[src/rtl/cursor_blink_pkg.sv]
// Shared constants, phase encoding and counter-width helper for the cursor blink generator.
// Optional feature macro: CURSOR_TOGGLE_PULSE_EN (adds the toggle pulse output).
package cursor_pkg;

    localparam int PIX_CLK_HZ         = 25000000;
    localparam int DEFAULT_ON_CYCLES  = PIX_CLK_HZ / 2;
    localparam int DEFAULT_OFF_CYCLES = PIX_CLK_HZ / 2;

    // Encoding chosen so the phase flop is the flash_on level itself.
    typedef enum logic {
        PH_HIDDEN  = 1'b0,
        PH_VISIBLE = 1'b1
    } phase_t;

    function automatic int cnt_width(input int on_cycles, input int off_cycles);
        int longest;
        longest = (on_cycles > off_cycles) ? on_cycles : off_cycles;
        return $clog2(longest + 1);
    endfunction

endpackage

[src/rtl/cursor_blink_if.sv]
// Control/status bundle between the keyboard/console logic and the cursor blink generator.
// Optional feature macro: CURSOR_TOGGLE_PULSE_EN (adds toggle).
interface cursor_blink_if;

    logic en;
    logic restart;
    logic flash_on;
`ifdef CURSOR_TOGGLE_PULSE_EN
    logic toggle;
`endif

`ifdef CURSOR_TOGGLE_PULSE_EN
    modport master (output en, output restart, input flash_on, input toggle);
    modport slave  (input en, input restart, output flash_on, output toggle);
`else
    modport master (output en, output restart, input flash_on);
    modport slave  (input en, input restart, output flash_on);
`endif

endinterface

[src/rtl/cursor_blink.sv]
// Free-running cursor blink generator: hidden for OFF_CYCLES, visible for ON_CYCLES, repeating.
// Optional feature macro: CURSOR_TOGGLE_PULSE_EN (one-cycle pulse whenever flash_on changes).
module cursor_blink
    import cursor_pkg::*;
#(
    parameter int ON_CYCLES  = DEFAULT_ON_CYCLES,
    parameter int OFF_CYCLES = DEFAULT_OFF_CYCLES
) (
    input  logic          clk,
    input  logic          rst,
    cursor_blink_if.slave bus
);

    localparam int CNT_W = cnt_width(ON_CYCLES, OFF_CYCLES);
    localparam logic [CNT_W-1:0] ON_LAST  = CNT_W'(ON_CYCLES - 1);
    localparam logic [CNT_W-1:0] OFF_LAST = CNT_W'(OFF_CYCLES - 1);

    phase_t           phase_q, phase_d;
    logic [CNT_W-1:0] cnt_q, cnt_d;

    always_ff @(posedge clk) begin
        if (rst) begin
            phase_q <= PH_HIDDEN;
            cnt_q   <= '0;
        end else begin
            phase_q <= phase_d;
            cnt_q   <= cnt_d;
        end
    end

    always_comb begin
        phase_d = phase_q;
        cnt_d   = cnt_q + 1'b1;
        if (!bus.en) begin
            phase_d = PH_HIDDEN;
            cnt_d   = '0;
        end else if (bus.restart) begin
            // Restart re-arms a full visible phase even if already visible.
            phase_d = PH_VISIBLE;
            cnt_d   = '0;
        end else begin
            case (phase_q)
                PH_HIDDEN: begin
                    if (cnt_q == OFF_LAST) begin
                        phase_d = PH_VISIBLE;
                        cnt_d   = '0;
                    end
                end
                PH_VISIBLE: begin
                    if (cnt_q == ON_LAST) begin
                        phase_d = PH_HIDDEN;
                        cnt_d   = '0;
                    end
                end
                default: begin
                    phase_d = PH_HIDDEN;
                    cnt_d   = '0;
                end
            endcase
        end
    end

    assign bus.flash_on = (phase_q == PH_VISIBLE);

`ifdef CURSOR_TOGGLE_PULSE_EN
    logic toggle_q;

    // Registered alongside the phase so it is high during the first cycle of the new level.
    always_ff @(posedge clk) begin
        if (rst) toggle_q <= 1'b0;
        else     toggle_q <= (phase_d != phase_q);
    end

    assign bus.toggle = toggle_q;
`endif

endmodule

[src/flat_wrapper.sv]
// flat-port wrapper written by rule: the top's interface ports become plain ports
module cursor_blink_flat import cursor_pkg::*;
#(
    parameter int ON_CYCLES  = DEFAULT_ON_CYCLES,
    parameter int OFF_CYCLES = DEFAULT_OFF_CYCLES
)
  (clk, rst, bus_en, bus_restart, bus_flash_on);
  cursor_blink_if bus_i ();
  input  logic clk;
  input  logic rst;
  input wire logic [$bits(bus_i.en)-1:0] bus_en;
  input wire logic [$bits(bus_i.restart)-1:0] bus_restart;
  output wire logic [$bits(bus_i.flash_on)-1:0] bus_flash_on;
  assign bus_i.en = bus_en;
  assign bus_i.restart = bus_restart;
  assign bus_flash_on = bus_i.flash_on;
  cursor_blink #(.ON_CYCLES(ON_CYCLES), .OFF_CYCLES(OFF_CYCLES)) u_core (.clk(clk), .rst(rst), .bus(bus_i));
endmodule
[config.mk]
export PLATFORM = asap7
export DESIGN_NAME = cursor_blink_flat
export DESIGN_NICKNAME = d
export VERILOG_FILES = /design/src/rtl/cursor_blink_pkg.sv /design/src/rtl/cursor_blink_if.sv /design/src/rtl/cursor_blink.sv /design/src/flat_wrapper.sv
export SDC_FILE = /design/constraint.sdc
export NUM_CORES = 1
export LEC_CHECK = 0
export ABC_AREA = 0
export ABC_CLOCK_PERIOD_IN_PS = 290
export BUFFER_PORTS_ARGS = -buffer_cell BUFx2_ASAP7_75t_R
export CORE_ASPECT_RATIO = 0.75
export CORE_MARGIN = 1
export CORE_UTILIZATION = 50
export CORNER = TC
export CTS_CLUSTER_DIAMETER = 40
export DETAILED_ROUTE_END_ITERATION = 8
export GPL_TIMING_DRIVEN = 0
export PLACE_DENSITY = 0.76
export SETUP_SLACK_MARGIN = 15.0
export SLEW_MARGIN = 10
export SYNTH_ARGS = -nofsm -noshare
export SYNTH_HDL_FRONTEND = slang
export SYNTH_SLANG_ARGS = --single-unit
[constraint.sdc]
# times in ps, capacitances in fF
create_clock -name clk -period 290 [get_ports clk]
set_input_delay 14.5 -clock clk [delete_from_list [all_inputs] [get_ports clk]]
set_output_delay 14.5 -clock clk [all_outputs]
set_load 0.5 [all_outputs]
==> key figures, run 1 <==
GRT
  – All-layer global routing usage: 6.10%
  – Vias in the first global route: 1187
  – Maximum number of pins on one net before global-route repair: 14
  – Total congestion overflow: 0
  – Global-route wire length before repair: 511 µm

Layout
  – Share of layout cells above drive strength 1: 31.3%
  – Most common library cell in the layout ignoring fill and taps: DFFHQNx1_ASAP7_75t_R
  – Commonest non-fill, non-tap cells in the layout: DFFHQNx1_ASAP7_75t_R (25), BUFx2_ASAP7_75t_R (15), AND3x1_ASAP7_75t_R (15)
  – Antenna fix cells: 0
  – Count of nets after finishing: 155
  – Final core utilization: 58.8%
  – Layout overhead on the synthesized area: 13.2%

Route
  – Detail-routed via count per cell: 6.79
  – Via Count: 1276
  – DRT iter0 DRCs: 31
  – WL/cell: 1.63 µm
  – Remaining antenna violation count after routing: 0
  – DRC: 0
  – WL final: 306 µm
  – Count of TritonRoute iterations in the first routing pass: 4

Placement
  – Buffers on Ports: 4
  – Placer Congestion: 0.521
  – Final HPWL DP: 224 µm

STA
  – Final number of hold-violating endpoints: 0
  – Total Neg Setup Slack: 0 ps
  – Final setup viols: 0
  – Measured slew at the worst slew-check pin: 60.5 ps
  – Setup repair after global routing missed its margin: false
  – Max-slew headroom: 81.1%
  – Final number of max-transition violations: 0
  – Crit share post-route: 93.1%
  – Timing-limited maximum frequency: 3.71 GHz
  – Minimum period implied by the final worst setup slack: 270 ps
  – Worst clock skew: 5.18 ps

Worst setup path
  – Library cell contributing the largest single delay on the critical path: DFFHQNx1_ASAP7_75t_R
  – Required time of the critical path: 325 ps
  – Buf+Inv Stages, Crit Path: 0
  – Top cell family by delay on the critical path: simple AND/OR/NAND/NOR gates
  – Highest cell delay on the worst timing path: 80 ps
  – Element type at the critical path start: flip-flop
  – Setup CP Type: reg2reg
  – Ordered list of cells on the worst path: OR5x2 -> OR3x2 -> OR3x1 -> AOI211x1
  – Arrival time of data at the critical path endpoint: 305 ps
  – Crit path max fanout: 7
  – Type of element capturing the critical path: flip-flop

Floorplan
  – Area enclosed by the die boundary: 65.8 µm²
  – Horizontal die dimension: 9.04 µm
  – Placeable Area: 35.7 µm²
  – Count of standard-cell rows: 19
  – Effective utilization at floorplan: 52.0%
  – Ports: 5
  – Vertical die dimension: 7.28 µm

Synthesis
  – Synthesized netlist cell count: 133
  – Most used flip-flop cell after synthesis: DFFHQNx1_ASAP7_75t_R
  – Seq/Total Area, Yosys: 39.2%
  – Synthesized area per cell: 0.140 µm²
  – FFs w/ async S/R, synth: 0%
  – Mapped Nets: 137
  – Syn Std Cell Area: 18.6 µm²
  – Number of synthesized register bits: 25
  – Distinct cell type count of the synthesized netlist: 29
  – Warnings, synthesis: 1

Pwr
  – Worst ir drop on vdd: 0.00210 V
  – LEAKAGE: 18.0 nW
  – Power density of the placed cells: 7210 mW/mm²

Clock tree
  – TritonCTS clock tree: built
  – Clock transition at the registers of the reported paths: 42 ps
  – Root Driver: BUFx2_ASAP7_75t_R
  – Sinks on the clock net: 25
  – Clock buffer count from CTS: 3
  – Total number of H-tree levels: 1
  – Clock Latency Late Sink: 50 ps
  – Clock buffer depth: 2

Run status
  – Result of the run: finished clean

Run
  – Number of max-cap violations: 0

Min path
  – Type of the most critical hold path: in2reg
==> state kept, by name, summed over array words and instances (netlist names) <==
name and flops:
u_core.bus.flash_on 1, u_core.cnt_q 24
==> power by group <==
group / total [mW] / switching, mW / internal [mW]
clock: 0.0440 / 0.0298 / 0.0141
sequential: 0.102 / 0.000289 / 0.101
combinational: 0.00583 / 0.00286 / 0.00296
==> metrics by stage <==
| step | instance area (µm²) | hold slack, ps | worst slack (ps) | cells | power, mW |
|---|---|---|---|---|---|
| after floorplan | 18.6 | 27.8 | 29.7 | 133 | 0.110 |
| after global placement | 20.0 | 45.3 | 19.1 | 175 | 0.111 |
| after detailed placement | 20.0 | 45.9 | 17.1 | 175 | 0.111 |
| after global routing | 21.0 | 3.56 | 14.9 | 188 | 0.155 |
| final | 21.0 | 3.33 | 20.1 | 188 | 0.151 |
| after CTS | 20.6 | 3.42 | 15.0 | 183 | 0.153 |
==> logic make-up (layout without fill, tap and decap cells) <==
group	Yosys count	after routing	synth area share, %
xor+xnor	3	3	2.59
flops	25	25	39.2
buf+inv	16	33	5.42
simple gates	69	69	37.0
compound gates	20	20	15.8
==> synthesized netlist by cell type, types with 3 or more instances <==
library cell | n | area (µm²)
DFFHQNx1_ASAP7_75t_R | 25 | 7.29
OR4x1_ASAP7_75t_R | 7 | 0.714
AOI211x1_ASAP7_75t_R | 4 | 0.700
NOR3x1_ASAP7_75t_R | 6 | 0.962
XOR2x2_ASAP7_75t_R | 3 | 0.481
AND4x1_ASAP7_75t_R | 3 | 0.306
AND3x1_ASAP7_75t_R | 15 | 1.31
OR3x1_ASAP7_75t_R | 14 | 1.22
NAND2x1_ASAP7_75t_R | 6 | 0.525
OA211x2_ASAP7_75t_R | 4 | 0.467
OAI21x1_ASAP7_75t_R | 5 | 0.583
INVx1_ASAP7_75t_R | 9 | 0.394
AND2x2_ASAP7_75t_R | 7 | 0.612
BUFx2_ASAP7_75t_R | 4 | 0.292
==> area by class of cell <==
class | count | area, µm²
Fill cell | 171 | 14.7
Tap cell | 38 | 1.11
Buffer | 7 | 0.612
Inverter | 9 | 0.394
Clock buffer | 4 | 0.292
Multi-Input combinational cell | 92 | 10.3
Sequential cell | 25 | 7.29
Timing Repair Buffer | 13 | 1.04
==> worst paths after layout <==
check	to	slack, ps	cells past startpoint	start
setup reg to reg	u_core.cnt_q[13]	20	4	u_core.cnt_q[7]
hold reg to reg	u_core.cnt_q[21]	58	1	u_core.cnt_q[21]
hold / removal	u_core.bus.flash_on	3	4	bus_restart
setup / recovery	u_core.cnt_q[13]	20	4	u_core.cnt_q[7]
==> worst reg2reg max path, delay by kind of cell (launching register included) <==
family,cells,stage delay (ps)
AO/OA/AOI/OAI,1,17
flip-flops,1,80
AND/OR/NAND/NOR,3,157
==> layer usage <==
metal  routed length [µm]  GRT usage, %
M3                    147          12.7
M2                    133          14.0
M7                      0             0
M5                      0         0.623
M6                      0             0
M4                     24          2.26
==> repair_timing <==
action	in CTS	in global routing
cloned	0	0
hold buffers	3	0
endpoints found under the setup margin	1	6
endpoints found under the hold margin	1	0
setup buffers	1	5
resized for setup	0	1
Power figures use the tool's default switching activity.
==> run 2: changes to the inputs <==
==> constraint.sdc (replaced) <==
# times in ps, capacitances in fF
create_clock -name clk -period 290 [get_ports clk]
set_input_delay 0 -clock clk [delete_from_list [all_inputs] [get_ports clk]]
set_output_delay 0 -clock clk [all_outputs]
set_load 0.5 [all_outputs]
==> run 2 against run 1 <==
Clock-buffer cell count is the same. First-iteration DRC count grew 16%. Largest cell class unchanged. Clock power is essentially flat. Fmax shrank 0.18%.
==> key figures, run 2 (synthesized netlist as in run 1, its figures left out) <==
Floorplan
  – Effective utilization at floorplan: 52.0% (unchanged)
  – Area enclosed by the die boundary: 65.8 µm² (unchanged)
  – Vertical die dimension: 7.28 µm (unchanged)
  – Count of standard-cell rows: 19 (unchanged)
  – Placeable Area: 35.7 µm² (unchanged)
  – Horizontal die dimension: 9.04 µm (unchanged)
  – Ports: 5 (unchanged)

Clock tree
  – Clock buffer count from CTS: 3 (unchanged)
  – Clock transition at the registers of the reported paths: 42 ps (about the same)
  – Clock Latency Late Sink: 50 ps (about the same)
  – Clock buffer depth: 2 (unchanged)
  – TritonCTS clock tree: built (unchanged)
  – Total number of H-tree levels: 1 (unchanged)
  – Sinks on the clock net: 25 (unchanged)
  – Root Driver: BUFx2_ASAP7_75t_R (unchanged)

Layout
  – Share of layout cells above drive strength 1: 31.8% (was 31.3%)
  – Most common library cell in the layout ignoring fill and taps: DFFHQNx1_ASAP7_75t_R (unchanged)
  – Top register by number of flip-flops: u_core.cnt_q (unchanged)
  – Flip-flop count of the largest register, all copies and words added: 24 (unchanged)
  – Layout overhead on the synthesized area: 13.6% (was 13.2%)
  – Final core utilization: 59.0% (was 58.8%)
  – Count of filler cells inserted in the layout: 169 (was 171)
  – Commonest non-fill, non-tap cells in the layout: DFFHQNx1_ASAP7_75t_R (25), BUFx2_ASAP7_75t_R (16), AND3x1_ASAP7_75t_R (15) (was DFFHQNx1_ASAP7_75t_R (25), BUFx2_ASAP7_75t_R (15), AND3x1_ASAP7_75t_R (15))
  – Count of nets after finishing: 156 (was 155)
  – Final cell count without fillers: 189 (was 188)
  – Antenna fix cells: 0 (unchanged)

Route
  – WL final: 306 µm (unchanged)
  – Total M3 wirelength after detailed routing: 149 µm (was 147 µm)
  – DRC: 0 (unchanged)
  – WL/cell: 1.62 µm (was 1.63 µm)
  – DRT iter0 DRCs: 36 (was 31)
  – Detail-routed via count per cell: 6.74 (was 6.79)
  – Count of TritonRoute iterations in the first routing pass: 4 (unchanged)
  – Remaining antenna violation count after routing: 0 (unchanged)
  – Via Count: 1273 (was 1276)
  – Wire length on M2: 132 µm (was 133 µm)
  – WL M4: 24 µm (unchanged)

GRT
  – All-layer global routing usage: 6.12% (was 6.10%)
  – Vias in the first global route: 1196 (was 1187)
  – Global-route wire length before repair: 513 µm (was 511 µm)
  – Total congestion overflow: 0 (unchanged)
  – Maximum number of pins on one net before global-route repair: 14 (unchanged)

Pwr
  – Fraction of power consumed by combinational cells: 4.0% (was 3.9%)
  – LEAKAGE: 18.1 nW (was 18.0 nW)
  – Worst ir drop on vdd: 0.00210 V (about the same)
  – Internal: 0.119 mW (was 0.118 mW)
  – Register share of total power: 67.0% (was 67.1%)
  – Clock power frac: 29.0% (about the same)
  – P_sw: 0.0331 mW (was 0.0330 mW)
  – Power density of the placed cells: 7190 mW/mm² (was 7210 mW/mm²)
  – Net switching share of the total power: 21.8% (about the same)

Run status
  – Result of the run: finished clean (unchanged)

Run
  – Number of max-cap violations: 0 (unchanged)

STA
  – Total Neg Setup Slack: 0 ps (unchanged)
  – Final number of max-transition violations: 0 (unchanged)
  – Final number of hold-violating endpoints: 0 (unchanged)
  – Minimum period implied by the final worst setup slack: 270 ps (about the same)
  – Timing-limited maximum frequency: 3.70 GHz (was 3.71 GHz)
  – Max-slew headroom: 81.2% (was 81.1%)
  – Setup repair after global routing missed its margin: false (unchanged)
  – Post-route worst hold slack: 4.99 ps (was 3.33 ps)
  – Worst clock skew: 5.28 ps (was 5.18 ps)
  – Final setup viols: 0 (unchanged)
  – Measured slew at the worst slew-check pin: 60.3 ps (was 60.5 ps)
  – Min setup slack post-route: 19.6 ps (was 20.1 ps)
  – Crit share post-route: 93.2% (was 93.1%)

Worst setup path
  – Element type at the critical path start: flip-flop (unchanged)
  – Type of element capturing the critical path: flip-flop (unchanged)
  – Setup CP Type: reg2reg (unchanged)
  – Crit path max fanout: 7 (unchanged)
  – Arrival time of data at the critical path endpoint: 305 ps (about the same)
  – Number of cells traversed by the worst register-to-register path: 4 (unchanged)
  – Required time of the critical path: 325 ps (about the same)

Placement
  – Placed cells: 175 (unchanged)
  – Final HPWL DP: 224 µm (unchanged)
  – Buffers on Ports: 4 (unchanged)
  – Placer Congestion: 0.521 (unchanged)
  – Pre-CTS setup slack: 17.1 ps (unchanged)

Min path
  – Type of the most critical hold path: in2reg (unchanged)
  – Depth of the worst hold-timing path: 4 (unchanged)
run 2: changes by cell type in the layout (fill, tap and decap cells not counted):
| cell | before | now |
|---|---|---|
| BUFx2_ASAP7_75t_R | 15 | 16 |
run 2: power groups by stage:
stage / registers (mW) / clock network (mW) / logic (mW)
floorplan: 0.107 / 0 / 0.00320
global placement: 0.107 / 0 / 0.00458
detailed placement: 0.107 / 0 / 0.00470
CTS: 0.102 / 0.0450 / 0.00603
global route: 0.102 / 0.0470 / 0.00637
finish: 0.102 / 0.0440 / 0.00605
run 2: final timing paths:
path	start	endpoint	slack [ps]
worst max register to register	u_core.cnt_q[7]	u_core.cnt_q[13]	20
worst min-delay path	bus_restart	u_core.cnt_q[18]	5
worst max-delay path	u_core.cnt_q[7]	u_core.cnt_q[13]	20
worst min register to register	u_core.cnt_q[21]	u_core.cnt_q[21]	58
run 2: routing by layer:
layer | GRT usage, % | part of all wire, %
M4 | 2.26 | 7.8
M5 | 0.623 | 0
M6 | 0 | 0
M3 | 12.8 | 49
M7 | 0 | 0
M2 | 13.9 | 43
run 2: critical path, cell delays in order, from the launching register on:
cell	delay, ps
DFFHQNx1_ASAP7_75t_R	81
OR5x2_ASAP7_75t_R	66
OR3x2_ASAP7_75t_R	51
OR3x1_ASAP7_75t_R	38
AOI211x1_ASAP7_75t_R	17
run 2: repair_timing:
item | 4_1_cts | 5_1_grt
gates cloned | 0 | 0
hold buffers | 4 | 0
setup endpoints to repair | 1 | 6
resized for setup | 0 | 1
hold endpoints to repair | 1 | 0
setup buffers | 1 | 5
run 2: layout make-up:
cell class,count,area [µm²],area share (%)
timing repair buffer,14,1.11,5.25
inverter,9,0.394,1.87
buffer,7,0.612,2.90
multi-input combinational,92,10.3,48.8
sequential,25,7.29,34.6
tap,38,1.11,5.25
clock buffer,4,0.292,1.38
run 2: per-stage QoR:
stage / instance area (µm²) / power, mW
6_report: 21.1 / 0.152
5_1_grt: 21.1 / 0.155
4_1_cts: 20.6 / 0.153
3_5_place_dp: 20.0 / 0.111
3_3_place_gp: 20.0 / 0.111
2_1_floorplan: 18.6 / 0.110
==> run 3: changes to the inputs <==
- ABC_CLOCK_PERIOD_IN_PS: 290 -> 250
- clock period: 290 -> 250 ps (I/O delays scaled with it)
==> run 3 against run 2 <==
The run now ends with negative hold slack, negative setup slack unresolved. Clock power rose by 31%. Via count increased by 16%. Clock skew is 0.19 ps higher. Worst hold slack got worse by 5.0 ps. Sequential cell count stayed put. Die area did not move. Sequential power increased by 16%. Non-clock buffer count is 29 higher. Combinational power is 59% higher. Largest cell class unchanged.
==> key figures, run 3 (synthesized netlist as in run 1, its figures left out) <==
GRT
  – M3 usage: 14.4% (was 12.8%)
  – Global Route M2 Usage: 15.8% (was 13.9%)
  – Total congestion overflow: 0 (unchanged)
  – Maximum number of pins on one net before global-route repair: 17 (was 14)
  – M4 usage: 2.51% (was 2.26%)
  – Vias in the first global route: 1268 (was 1196)
  – Most crowded layer after global routing: M2 (unchanged)
  – Global-route wire length before repair: 572 µm (was 513 µm)
  – All-layer global routing usage: 6.89% (was 6.12%)

Layout
  – Antenna fix cells: 0 (unchanged)
  – Commonest non-fill, non-tap cells in the layout: BUFx3_ASAP7_75t_R (29), DFFHQNx1_ASAP7_75t_R (23), AND3x1_ASAP7_75t_R (15) (was DFFHQNx1_ASAP7_75t_R (25), BUFx2_ASAP7_75t_R (16), AND3x1_ASAP7_75t_R (15))
  – Top register by number of flip-flops: u_core.cnt_q (unchanged)
  – Share of layout cells above drive strength 1: 47.2% (was 31.8%)
  – Count of nets after finishing: 185 (was 156)
  – Most common library cell in the layout ignoring fill and taps: BUFx3_ASAP7_75t_R (was DFFHQNx1_ASAP7_75t_R)
  – Layout overhead on the synthesized area: 34.5% (was 13.6%)
  – Flip-flop count of the largest register, all copies and words added: 24 (unchanged)

Clock tree
  – Sinks on the clock net: 25 (unchanged)
  – Root Driver: BUFx2_ASAP7_75t_R (unchanged)
  – Clock Latency Late Sink: 55 ps (was 50 ps)
  – TritonCTS clock tree: built (unchanged)
  – Clock buffer depth: 2 (unchanged)
  – Clock transition at the registers of the reported paths: 50 ps (was 42 ps)
  – Clock buffer count from CTS: 3 (unchanged)
  – Total number of H-tree levels: 1 (unchanged)

STA
  – Post-route worst hold slack: -0.0200 ps (was 4.99 ps)
  – Min setup slack post-route: -6.25 ps (was 19.6 ps)
  – Worst clock skew: 5.46 ps (was 5.28 ps)
  – Minimum period implied by the final worst setup slack: 256 ps (was 270 ps)
  – Measured slew at the worst slew-check pin: 56.0 ps (was 60.3 ps)
  – Crit share post-route: 102% (was 93.2%)
  – Final number of max-transition violations: 0 (unchanged)
  – Setup repair after global routing missed its margin: true (was false)
  – Max-slew headroom: 82.5% (was 81.2%)
  – Timing-limited maximum frequency: 3.90 GHz (was 3.70 GHz)
  – Final number of hold-violating endpoints: 1 (was 0)
  – Final setup viols: 7 (was 0)

Pwr
  – Worst ir drop on vdd: 0.00310 V (was 0.00210 V)
  – Power consumption: 0.185 mW (was 0.152 mW)
  – LEAKAGE: 26.8 nW (was 18.1 nW)
  – Power density of the placed cells: 7420 mW/mm² (was 7190 mW/mm²)

Placement
  – Placer Congestion: 0.502 (was 0.521)
  – Pre-CTS setup slack: -21.4 ps (was 17.1 ps)
  – Final HPWL DP: 222 µm (was 224 µm)
  – Buffers on Ports: 4 (unchanged)

Floorplan
  – Effective utilization at floorplan: 52.0% (unchanged)
  – Horizontal die dimension: 9.04 µm (unchanged)
  – Ports: 5 (unchanged)
  – Placeable Area: 35.7 µm² (unchanged)
  – Area enclosed by the die boundary: 65.8 µm² (unchanged)
  – Vertical die dimension: 7.28 µm (unchanged)
  – Count of standard-cell rows: 19 (unchanged)

Route
  – Detail-routed via count per cell: 6.80 (was 6.74)
  – Remaining antenna violation count after routing: 0 (unchanged)
  – WL/cell: 1.74 µm (was 1.62 µm)
  – Via Count: 1482 (was 1273)
  – Count of TritonRoute iterations in the first routing pass: 2 (was 4)
  – WL M4: 47 µm (was 24 µm)
  – DRC: 0 (unchanged)
  – WL final: 379 µm (was 306 µm)
  – Wire length on M2: 145 µm (was 132 µm)
  – Total M3 wirelength after detailed routing: 182 µm (was 149 µm)
  – DRT iter0 DRCs: 34 (was 36)

Run status
  – Result of the run: finished, violations left (was finished clean)
  – Failing checks: negative hold slack, negative setup slack

Run
  – Number of max-cap violations: 0 (unchanged)

Worst setup path
  – Crit path max fanout: 5 (was 7)
  – Ordered list of cells on the worst path: OR5x2 -> OR3x2 -> OR3x1 -> OA211x2 (was OR5x2 -> OR3x2 -> OR3x1 -> AOI211x1)
  – Buf+Inv Stages, Crit Path: 0 (unchanged)
  – Required time of the critical path: 308 ps (was 325 ps)
  – Element type at the critical path start: flip-flop (unchanged)
  – Library cell contributing the largest single delay on the critical path: DFFHQNx1_ASAP7_75t_R (unchanged)
  – Highest cell delay on the worst timing path: 75 ps (was 81 ps)
  – Type of element capturing the critical path: flip-flop (unchanged)
  – Top cell family by delay on the critical path: simple AND/OR/NAND/NOR gates (unchanged)
  – Arrival time of data at the critical path endpoint: 314 ps (was 305 ps)
  – Setup CP Type: reg2reg (unchanged)

Min path
  – Type of the most critical hold path: in2reg (unchanged)
run 3: changes by cell type in the layout (fill, tap and decap cells not counted), sizes merged:
cell	before	now
BUF	25	53
INV	9	10
run 3: worst paths after layout:
check | slack [ps] | depth (start not counted) | end | from
hold reg to reg | 59 | 1 | u_core.cnt_q[21] | u_core.cnt_q[21]
hold / removal | -0.02 | 5 | u_core.bus.flash_on | bus_restart
setup / recovery | -6 | 4 | u_core.cnt_q[20] | u_core.cnt_q[10]
setup reg to reg | -6 | 4 | u_core.cnt_q[20] | u_core.cnt_q[10]
run 3: worst min-delay path: stages:
cell and delay, ps:
BUFx2_ASAP7_75t_R 15, BUFx2_ASAP7_75t_R 18, INVx1_ASAP7_75t_R 8, AND2x2_ASAP7_75t_R 20, AOI211x1_ASAP7_75t_R 15
run 3: what timing repair did:
item,4_1_cts,5_1_grt
endpoints found under the setup margin,24,20
endpoints found under the hold margin,3,0
pin swaps,9,10
gates cloned,0,1
setup buffers,15,18
hold buffers,5,0
gates resized for setup,9,15
run 3: power by group:
group          internal, mW  total, mW  switching, mW
clock network        0.0155     0.0577         0.0422
logic               0.00546    0.00964        0.00416
registers             0.118      0.118       0.000309
total                 0.139      0.185         0.0466
run 3: area by class of cell:
| type | instances | area [µm²] |
|---|---|---|
| repair buffers | 43 | 3.91 |
| well taps | 38 | 1.11 |
| plain buffers | 7 | 0.962 |
| fillers | 155 | 10.8 |
| clock buffers | 3 | 0.219 |
| flip-flops and latches | 25 | 7.32 |
| clock inverters | 1 | 0.117 |
| inverters | 9 | 0.394 |
| multi-input cells | 92 | 10.9 |
run 3: per-layer routing:
layer  vias to the layer above  part of all wire, %
M6                           0                    0
M2                         784                   38
M7                           -                    0
M3                         110                   48
M5                           0                  1.1
M4                          10                   12
M1                         578                    -
run 3: per-stage QoR:
| stage | setup TNS [ps] | area [µm²] | cells | hold slack (ps) | utilization (%) |
|---|---|---|---|---|---|
| 2_1_floorplan | -35.6 | 18.7 | 133 | 13.3 | - |
| 3_3_place_gp | -120 | 20.1 | 175 | 30.8 | 56.3 |
| 3_5_place_dp | -138 | 20.1 | 175 | 31.6 | 56.3 |
| 4_1_cts | -39.9 | 22.5 | 199 | 1.46 | 62.9 |
| 5_1_grt | -137 | 25.0 | 218 | 1.58 | 69.9 |
| 6_report | -27.9 | 25.0 | 218 | -0.0200 | 69.9 |
